File: config.mk
export PLATFORM = ihp-sg13g2
export DESIGN_NAME = divide_seq
export DESIGN_NICKNAME = d
export VERILOG_FILES = /design/src/rtl/divide_seq.sv
export SDC_FILE = /design/constraint.sdc
export NUM_CORES = 1
export LEC_CHECK = 0
export BUFFER_PORTS_ARGS = -buffer_cell sg13g2_buf_2
export CORE_MARGIN = 25
export CORE_UTILIZATION = 45
export DETAILED_ROUTE_END_ITERATION = 8
export GPL_TIMING_DRIVEN = 0
export HOLD_SLACK_MARGIN = 0.1
export PLACE_DENSITY_LB_ADDON = 0.1
export SYNTH_ARGS = -nofsm -noshare
export SYNTH_HDL_FRONTEND = slang
export SYNTH_SLANG_ARGS = --single-unit
File: constraint.sdc
create_clock -name clk -period 1.7 [get_ports clk]
set_input_delay 0 -clock clk [delete_from_list [all_inputs] [get_ports clk]]
set_output_delay 0 -clock clk [all_outputs]
set_load 0.005 [all_outputs]
File: src/rtl/divide_seq.sv
// Sequential restoring divider: one quotient bit per cycle.
// N-bit dividend/quotient, M-bit divisor/remainder, done pulse on completion.
module divide_seq #(
    parameter int N = 8,
    parameter int M = 4
) (
    input  logic         clk,
    input  logic         rst,
    input  logic         start,
    input  logic [N-1:0] dividend,
    input  logic [M-1:0] divisor,
    output logic [N-1:0] quotient,
    output logic [M-1:0] remainder,
    output logic         done,
    output logic         busy,
    output logic         div_by_zero
);

    localparam int CW = (N > 1) ? $clog2(N) : 1;
    localparam logic [CW-1:0] LAST = CW'(N - 1);

    typedef enum logic [1:0] {
        IDLE,
        SHIFT,
        FINISH,
        DONE
    } state_t;

    state_t state;
    state_t state_nx;

    // dvd_q shifts the dividend out of its MSB while quotient bits
    // enter at its LSB, so after N steps it holds the quotient.
    logic [N-1:0]  dvd_q;
    logic [M-1:0]  dsr_q;
    logic [M-1:0]  prem_q;
    logic [CW-1:0] cnt_q;

    logic [M:0]    r_shift;
    logic [M:0]    r_diff;
    logic          fits;

    // One restoring step. The kept remainder is always below the
    // divisor, so r_shift < 2*divisor: the borrow bit of the M+1-bit
    // difference is exactly "r_shift < divisor", and a successful
    // difference always fits back into M bits.
    always_comb begin
        r_shift = {prem_q, dvd_q[N-1]};
        r_diff  = r_shift - {1'b0, dsr_q};
        fits    = ~r_diff[M];
    end

    // State register.
    always_ff @(posedge clk or posedge rst) begin
        if (rst) begin
            state <= IDLE;
        end else begin
            state <= state_nx;
        end
    end

    // Next-state selection.
    always_comb begin
        state_nx = state;
        unique case (state)
            IDLE: begin
                if (start) begin
                    state_nx = (divisor == '0) ? FINISH : SHIFT;
                end
            end
            SHIFT: begin
                if (cnt_q == LAST) begin
                    state_nx = FINISH;
                end
            end
            FINISH:  state_nx = DONE;
            DONE:    state_nx = IDLE;
            default: state_nx = IDLE;
        endcase
    end

    // State-decoded outputs.
    always_comb begin
        busy = (state != IDLE);
    end

    // Operand capture, iteration datapath and result registers.
    always_ff @(posedge clk or posedge rst) begin
        if (rst) begin
            dvd_q       <= '0;
            dsr_q       <= '0;
            prem_q      <= '0;
            cnt_q       <= '0;
            quotient    <= '0;
            remainder   <= '0;
            done        <= 1'b0;
            div_by_zero <= 1'b0;
        end else begin
            unique case (state)
                IDLE: begin
                    if (start) begin
                        dvd_q  <= dividend;
                        dsr_q  <= divisor;
                        prem_q <= '0;
                        cnt_q  <= '0;
                    end
                end
                SHIFT: begin
                    dvd_q  <= {dvd_q[N-2:0], fits};
                    prem_q <= fits ? r_diff[M-1:0] : r_shift[M-1:0];
                    cnt_q  <= cnt_q + CW'(1);
                end
                FINISH: begin
                    done <= 1'b1;
                    if (dsr_q == '0) begin
                        quotient    <= '1;
                        remainder   <= '0;
                        div_by_zero <= 1'b1;
                    end else begin
                        quotient    <= dvd_q;
                        remainder   <= prem_q;
                        div_by_zero <= 1'b0;
                    end
                end
                DONE: begin
                    done <= 1'b0;
                end
                default: begin
                    done <= 1'b0;
                end
            endcase
        end
    end

endmodule

==> tab_implementation.tex, run 1 <==
\begin{tabular}{lr}
\hline
Metric & Value \\
\hline
\multicolumn{2}{l}{\textbf{STA}} \\
\quad Measured slew at the worst slew-check pin & 264 ps \\
\quad Minimum clock period & 1450 ps \\
\quad Setup Skew & 8.78 ps \\
\quad Maximum achievable frequency & 688 MHz \\
\quad Worst hold slack & 145 ps \\
\quad RSZ-0062 raised after global routing & false \\
\quad Number of hold violations in the final report & 0 \\
\quad Number of endpoints failing setup at the final stage & 0 \\
\quad Portion of the clock cycle consumed by the worst path in the final layout & 85.5\% \\
\quad Pins over their fanout limit & 0 \\
\quad Max-Slew Margin vs Limit & 89.5\% \\
\quad Count of pins over their slew limit & 0 \\
\quad Total negative slack & 0 ps \\
\multicolumn{2}{l}{\textbf{Worst setup path}} \\
\quad CP most frequent cell & sg13g2\_buf\_8 \\
\quad R2r worst-path depth & 9 \\
\quad Critical path class & register to register \\
\quad Capturing point of the worst reg2reg path & prem\_q[1] \\
\quad Max stage delay on crit path & 210 ps \\
\quad Highest fanout seen on the critical path & 8 \\
\quad Launching element type of the critical path & register \\
\quad CP cell instances & buf\_8 > buf\_1 > nor2b\_1 > a221oi\_1 > and4\_1 > or2\_2 > buf\_8 > mux2\_2 > nand3b\_1 \\
\quad Reg-to-reg setup timing slack & 250 ps \\
\quad Critical Path Source & dsr\_q[1] \\
\quad Setup crit end & prem\_q[1] \\
\quad Critical path required time & 1810 ps \\
\quad Critical path's slowest cell & sg13g2\_and4\_1 \\
\quad Category of the worst setup path capture point & register \\
\quad Worst R2R Start & dsr\_q[1] \\
\quad Arr. time, crit path & 1560 ps \\
\multicolumn{2}{l}{\textbf{Run}} \\
\quad MaxCap Viol Count & 0 \\
\multicolumn{2}{l}{\textbf{Routing}} \\
\quad First-pass iteration count of the detailed router & 4 \\
\quad Final wirelength & 6780 um \\
\quad Iteration-0 DRC Markers & 85 \\
\quad Post-route DRC & 0 \\
\quad Avg WL per Cell & 23.7 um \\
\quad Routed via count & 1677 \\
\quad Number of nets still failing antenna checks after routing & 0 \\
\quad Number of vias per cell & 5.86 \\
\multicolumn{2}{l}{\textbf{Synth}} \\
\quad Synthesis warning total & 1 \\
\quad Post-synthesis instance total & 211 \\
\quad Total nets after synthesis & 226 \\
\quad Most frequently used cell type in the post-synthesis netlist & sg13g2\_dfrbpq\_1 \\
\quad Register area share after synthesis & 51.0\% \\
\quad Most common library cells after synthesis & sg13g2\_dfrbpq\_1, sg13g2\_inv\_1, sg13g2\_a22oi\_1, sg13g2\_o21ai\_1 \\
\quad Avg Synthesized Cell Area & 15.9 um2 \\
\quad Largest area contributor in the netlist & sg13g2\_dfrbpq\_1 \\
\quad Top cells by area in the synthesized netlist & sg13g2\_dfrbpq\_1, sg13g2\_a22oi\_1, sg13g2\_inv\_1, sg13g2\_o21ai\_1, sg13g2\_a21oi\_1 \\
\quad Number of synthesized register bits & 35 \\
\quad Combined area of all synthesized cells & 3360 um2 \\
\quad Netlist cell types & 29 \\
\quad Post-synth top area share & 51.0\% \\
\quad Leading register cell type out of synthesis & sg13g2\_dfrbpq\_1 \\
\multicolumn{2}{l}{\textbf{CTS}} \\
\quad Clock tree buffer depth & 2 \\
\quad Clock tree from TritonCTS & built \\
\quad Setup Buffers After CTS & 0 \\
\quad Max H-tree Level & 3 \\
\quad Clock-pin slew reported for the worst setup and hold paths after clock tree synthesis & 50 ps \\
\quad Clock latency at the later pin of the worst-skew pair & 230 ps \\
\quad Post-cts resize count & 0 \\
\quad Clk Tree Root Cell & sg13g2\_buf\_4 \\
\quad TritonCTS buffer count & 9 \\
\quad Total clock sinks & 35 \\
\multicolumn{2}{l}{\textbf{Die}} \\
\quad Initial Utilization & 47.1\% \\
\quad Die Area & 18600 um2 \\
\quad Width of the chip & 136 um \\
\quad Num rows & 22 \\
\quad Y dimension of the die & 136 um \\
\quad Core footprint & 7150 um2 \\
\quad Count of inserted tapcells & 0 \\
\quad Number of I/O pins & 30 \\
\multicolumn{2}{l}{\textbf{Power}} \\
\quad VDD IR-drop max & 29700 uV \\
\quad Net switching component of the power & 0.00113 W \\
\quad Power per cell area & 887 nW/um2 \\
\quad Standby leakage power & 213 nW \\
\quad Clock power frac & 10.9\% \\
\quad Int Pwr & 0.00255 W \\
\quad Sequential share of power & 49.0\% \\
\quad Switching share of power & 30.7\% \\
\quad Sum of internal, switching and leakage power & 0.00367 W \\
\quad Comb pwr share & 40.1\% \\
\multicolumn{2}{l}{\textbf{Final layout}} \\
\quad Fill cells & 394 \\
\quad Number of nets in the layout & 298 \\
\quad Post-Layout Inst Area & 4140 um2 \\
\quad Antenna diode instance count & 0 \\
\quad Fraction of layout cells with a size suffix above 1 & 17.1\% \\
\quad Syn-to-layout area delta & 23.2\% \\
\multicolumn{2}{l}{\textbf{Global route}} \\
\quad Sum of overflow across all layers after global routing & 0 \\
\quad Total global routing track utilization & 5.34\% \\
\quad Wire length of the first global-routing pass & 10700 um \\
\quad Initial antenna violation count & 0 \\
\quad Maximum number of pins on one net before global-route repair & 9 \\
\quad Via count of the first global-routing pass & 1691 \\
\multicolumn{2}{l}{\textbf{Placement}} \\
\quad Gp weighted congestion & 0.472 \\
\quad Count of port buffers added during placement & 29 \\
\quad DP HPWL & 4910 um \\
\quad Placed instance area & 3760 um2 \\
\multicolumn{2}{l}{\textbf{Min path}} \\
\quad Class of the tightest hold or removal check & input pin to asynchronous set/reset pin \\
\multicolumn{2}{l}{\textbf{Status}} \\
\quad Run status & complete, no violations \\
\hline
\end{tabular}
sequential cells by signal, indices dropped and copies added, names as in the netlist:
name and count:
cnt_q 3, div_by_zero 1, done 1, dsr_q 4, dvd_q 8, prem_q 4
quotient 8, remainder 4, state 2
power by group through the flow:
stage,Clock (W),Combinational (W),Sequential [W]
after floorplan,0,0.00100,0.00179
after global placement,0,0.00136,0.00182
after detailed placement,0,0.00144,0.00181
after CTS,0.000411,0.00148,0.00180
after global routing,0.000443,0.00165,0.00183
final,0.000401,0.00147,0.00180
worst max-delay path, delay by kind of cell, from the launching register on:
family | cells | cell delay, ps
flops | 1 | 180
mux | 1 | 170
buf+inv | 3 | 280
simple gates | 4 | 510
compound gates | 1 | 190
what timing repair did:
item / CTS / global route
setup endpoints to repair: 0 / 0
hold buffers: 14 / 0
endpoints found under the hold margin: 14 / 0
metal layers:
metal   track usage (%)  part of all wire (%)  routed length [um]  vias to the layer above
Metal1                -                     -                   -                      902
Metal2             12.9                    50                3420                      732
Metal3             8.86                    46                3100                       41
Metal4           0.0757                   3.7                 252                        2
Metal5                0                  0.12                   8                        -
cells in the final DEF, fill, tap and decap left out, types with 3 or more instances in the layout:
cell and count:
sg13g2_inv_1 39, sg13g2_dfrbpq_1 35, sg13g2_buf_2 29, sg13g2_buf_1 26
sg13g2_o21ai_1 18, sg13g2_a22oi_1 18, sg13g2_dlygate4sd3_1 14, sg13g2_nor2_1 13
sg13g2_a21oi_1 13, sg13g2_buf_4 11, sg13g2_nand2_1 11, sg13g2_nand3_1 9
sg13g2_nor2b_1 7, sg13g2_nor4_1 6, sg13g2_nor3_1 3, sg13g2_buf_8 3
sg13g2_and2_1 3, sg13g2_nand4_1 3, sg13g2_xnor2_1 3, sg13g2_mux2_2 3
sg13g2_mux2_1 3
logic make-up after synthesis:
group,synth area share (%)
xor gates and xnor gates,1.30
muxes,3.40
buffers and inverters,10.2
AOI/OAI and AO/OA,15.8
DFF,51.0
and+or+nand+nor,18.3
worst min path at each step:
stage	end	slack [ps]	depth (start not counted)
floorplan	state[1]	120	2
global placement	dvd_q[0]	200	3
detailed placement	dvd_q[0]	200	3
CTS	prem_q[0]	160	3
global route	prem_q[0]	160	3
finish	prem_q[0]	140	3
through the flow:
stage	instances	setup WS, ps	util, %
floorplan	211	472	-
global placement	240	381	50.7
detailed placement	258	245	52.6
CTS	286	243	58.0
global route	286	142	58.0
finish	286	247	58.0
cell type report:
type / count / area, um2 / share of cell area (%)
clock inverters: 5 / 27.2 / 0.657
flip-flops and latches: 35 / 1710 / 41.4
clock buffers: 9 / 131 / 3.15
inverters: 34 / 185 / 4.47
repair buffers: 61 / 622 / 15.0
multi-input cells: 129 / 1300 / 31.5
plain buffers: 13 / 158 / 3.81
(Power assumes the default switching activity.)
==> run 2: changes to the inputs <==
--- a/config.mk
+++ b/config.mk
@@ -6,8 +6,11 @@
 export NUM_CORES = 1
 export LEC_CHECK = 0
 export BUFFER_PORTS_ARGS = -buffer_cell sg13g2_buf_2
+export CAP_MARGIN = 20
+export CELL_PAD_IN_SITES_DETAIL_PLACEMENT = 1
+export CELL_PAD_IN_SITES_GLOBAL_PLACEMENT = 2
 export CORE_MARGIN = 25
-export CORE_UTILIZATION = 45
+export CORE_UTILIZATION = 37
 export DETAILED_ROUTE_END_ITERATION = 8
 export GPL_TIMING_DRIVEN = 0
 export HOLD_SLACK_MARGIN = 0.1
==> constraint.sdc (replaced) <==
create_clock -name clk -period 1.7 [get_ports clk]
set_input_delay 0.17 -clock clk [delete_from_list [all_inputs] [get_ports clk]]
set_output_delay 0.17 -clock clk [all_outputs]
set_load 0.005 [all_outputs]
==> run 2 against run 1 <==
  * Worst hold slack better by 11 ps
  * Clock skew shrank 2.4 ps
  * Critical path depth is the same
  * Setup slack got worse by 65 ps
  * Routed wire length up 16%
  * Cell count shrank 5.2%
  * Sequential share of layout area up 2.5 points
  * Die area up 13%
  * Non-clock buffer count fell by 15
  * Via count is 1.1% lower
  * Combinational power barely moved
  * Critical path type unchanged
  * Critical endpoint unchanged
  * Largest cell class unchanged
==> tab_implementation.tex, run 2 (synthesis results as in run 1) <==
\begin{tabular}{lr}
\hline
Metric & Value \\
\hline
\multicolumn{2}{l}{\textbf{Status}} \\
\quad Run status & complete, no violations \\
\multicolumn{2}{l}{\textbf{Global route}} \\
\quad Maximum number of pins on one net before global-route repair & 9 \\
\quad Wire length of the first global-routing pass & 12400 um \\
\quad Via count of the first global-routing pass & 1776 \\
\quad Initial antenna violation count & 0 \\
\quad Sum of overflow across all layers after global routing & 0 \\
\quad Total global routing track utilization & 5.20\% \\
\multicolumn{2}{l}{\textbf{Power}} \\
\quad Standby leakage power & 287 nW \\
\quad VDD IR-drop max & 11400 uV \\
\quad Power per cell area & 947 nW/um2 \\
\multicolumn{2}{l}{\textbf{Routing}} \\
\quad Avg WL per Cell & 28.9 um \\
\quad Final wirelength & 7830 um \\
\quad Iteration-0 DRC Markers & 81 \\
\quad Routed via count & 1659 \\
\quad Number of vias per cell & 6.12 \\
\quad First-pass iteration count of the detailed router & 4 \\
\quad Post-route DRC & 0 \\
\quad Number of nets still failing antenna checks after routing & 0 \\
\multicolumn{2}{l}{\textbf{Final layout}} \\
\quad Post-layout util & 45.5\% \\
\quad Antenna diode instance count & 0 \\
\quad Leading registers by flop count & dvd\_q x8, quotient x8 \\
\quad Most used cells in the layout excluding fill and tap cells & sg13g2\_inv\_1, sg13g2\_dfrbpq\_1, sg13g2\_buf\_2 \\
\quad Most frequent standard cell in the layout excluding fill and tap cells & sg13g2\_inv\_1 \\
\quad Fill cells & 609 \\
\quad Syn-to-layout area delta & 16.2\% \\
\quad Post-Layout Inst Area & 3910 um2 \\
\quad Fraction of layout cells with a size suffix above 1 & 18.1\% \\
\quad Number of nets in the layout & 283 \\
\multicolumn{2}{l}{\textbf{STA}} \\
\quad Total negative slack & 0 ps \\
\quad Measured slew at the worst slew-check pin & 283 ps \\
\quad RSZ-0062 raised after global routing & false \\
\quad Worst Slack Setup Final & 183 ps \\
\quad Number of hold violations in the final report & 0 \\
\quad Max-Slew Margin vs Limit & 88.7\% \\
\quad Minimum clock period & 1520 ps \\
\quad Portion of the clock cycle consumed by the worst path in the final layout & 89.3\% \\
\quad Setup Skew & 6.36 ps \\
\quad Maximum achievable frequency & 659 MHz \\
\quad Number of endpoints failing setup at the final stage & 0 \\
\quad Pins over their fanout limit & 0 \\
\quad Count of pins over their slew limit & 0 \\
\multicolumn{2}{l}{\textbf{Die}} \\
\quad Num rows & 24 \\
\quad Width of the chip & 145 um \\
\quad Count of inserted tapcells & 0 \\
\quad Number of I/O pins & 30 \\
\quad Initial Utilization & 39.2\% \\
\quad Core footprint & 8580 um2 \\
\quad Die Area & 21100 um2 \\
\quad Y dimension of the die & 145 um \\
\multicolumn{2}{l}{\textbf{CTS}} \\
\quad Post-cts resize count & 0 \\
\quad CTS hold repair buffers & 0 \\
\quad Clock tree from TritonCTS & built \\
\quad Max H-tree Level & 3 \\
\quad Clock latency at the later pin of the worst-skew pair & 220 ps \\
\quad Total clock sinks & 35 \\
\quad Clk Tree Root Cell & sg13g2\_buf\_4 \\
\quad Clock tree buffer depth & 2 \\
\quad TritonCTS buffer count & 9 \\
\quad Setup Buffers After CTS & 0 \\
\quad Clock-pin slew reported for the worst setup and hold paths after clock tree synthesis & 40 ps \\
\multicolumn{2}{l}{\textbf{Worst setup path}} \\
\quad Critical path class & register to register \\
\quad Highest fanout seen on the critical path & 8 \\
\quad Category of the worst setup path capture point & register \\
\quad Critical path required time & 1800 ps \\
\quad Arr. time, crit path & 1610 ps \\
\quad Launching element type of the critical path & register \\
\multicolumn{2}{l}{\textbf{Placement}} \\
\quad Count of port buffers added during placement & 29 \\
\quad DP HPWL & 6120 um \\
\quad Gp weighted congestion & 0.495 \\
\quad Placed instance area & 3750 um2 \\
\quad Post-place setup slack & 205 ps \\
\multicolumn{2}{l}{\textbf{Min path}} \\
\quad Class of the tightest hold or removal check & input pin to register \\
\multicolumn{2}{l}{\textbf{Run}} \\
\quad MaxCap Viol Count & 0 \\
\hline
\end{tabular}
[run 2: cell types whose count changed in the layout (fill, tap and decap cells not counted), sizes merged]
cell	delta
dlygate4sd3	-14
buf	-1
[run 2: layout make-up]
cell class                      instances  area [um2]  share of cell area [%]
Clock inverter                          5        27.2                   0.697
Clock buffer                            9         131                    3.34
Sequential cell                        35        1710                    43.9
Buffer                                 13         158                    4.04
Multi-Input combinational cell        129        1300                    33.4
Timing Repair Buffer                   46         386                    9.89
Inverter                               34         185                    4.74
[run 2: worst max-delay path: stages, from the launching register on]
cell	delay, ps
sg13g2_dfrbpq_1	190
sg13g2_buf_8	80
sg13g2_buf_1	140
sg13g2_nor2b_1	120
sg13g2_a221oi_1	220
sg13g2_and4_1	220
sg13g2_or2_2	100
sg13g2_buf_8	80
sg13g2_mux2_2	170
sg13g2_nand3b_1	90
[run 2: per-layer routing]
| layer | track usage (%) | vias up | wire (um) |
|---|---|---|---|
| Metal3 | 8.05 | 32 | 3420 |
| Metal2 | 13.4 | 765 | 4220 |
| Metal1 | - | 862 | - |
| Metal5 | 0 | - | 0 |
| Metal4 | 0 | 0 | 188 |
[run 2: final timing paths]
| kind | cells after the start | slack, ps | from | end |
|---|---|---|---|---|
| max | 9 | 180 | dsr_q[1] | prem_q[1] |
| min | 2 | 160 | divisor[3] | dsr_q[3] |
| max reg2reg | 9 | 180 | dsr_q[1] | prem_q[1] |
| min reg2reg | 2 | 300 | div_by_zero | div_by_zero |
| max in group asynchronous | 4 | 1030 | rst | div_by_zero |
| min in group asynchronous | 3 | 370 | rst | quotient[2] |
[run 2: through the flow]
stage,total power [W],std cells,hold slack (ps)
detailed placement,0.00333,257,290
floorplan,0.00279,211,271
CTS,0.00374,271,144
global placement,0.00317,240,283
finish,0.00370,271,156
global route,0.00397,271,132
[run 2: power breakdown]
part           internal [W]  total (W)  switching [W]
Clock              0.000203   0.000404       0.000201
Combinational      0.000671    0.00148       0.000813
Sequential          0.00164    0.00181       0.000169
Total               0.00252    0.00370        0.00118
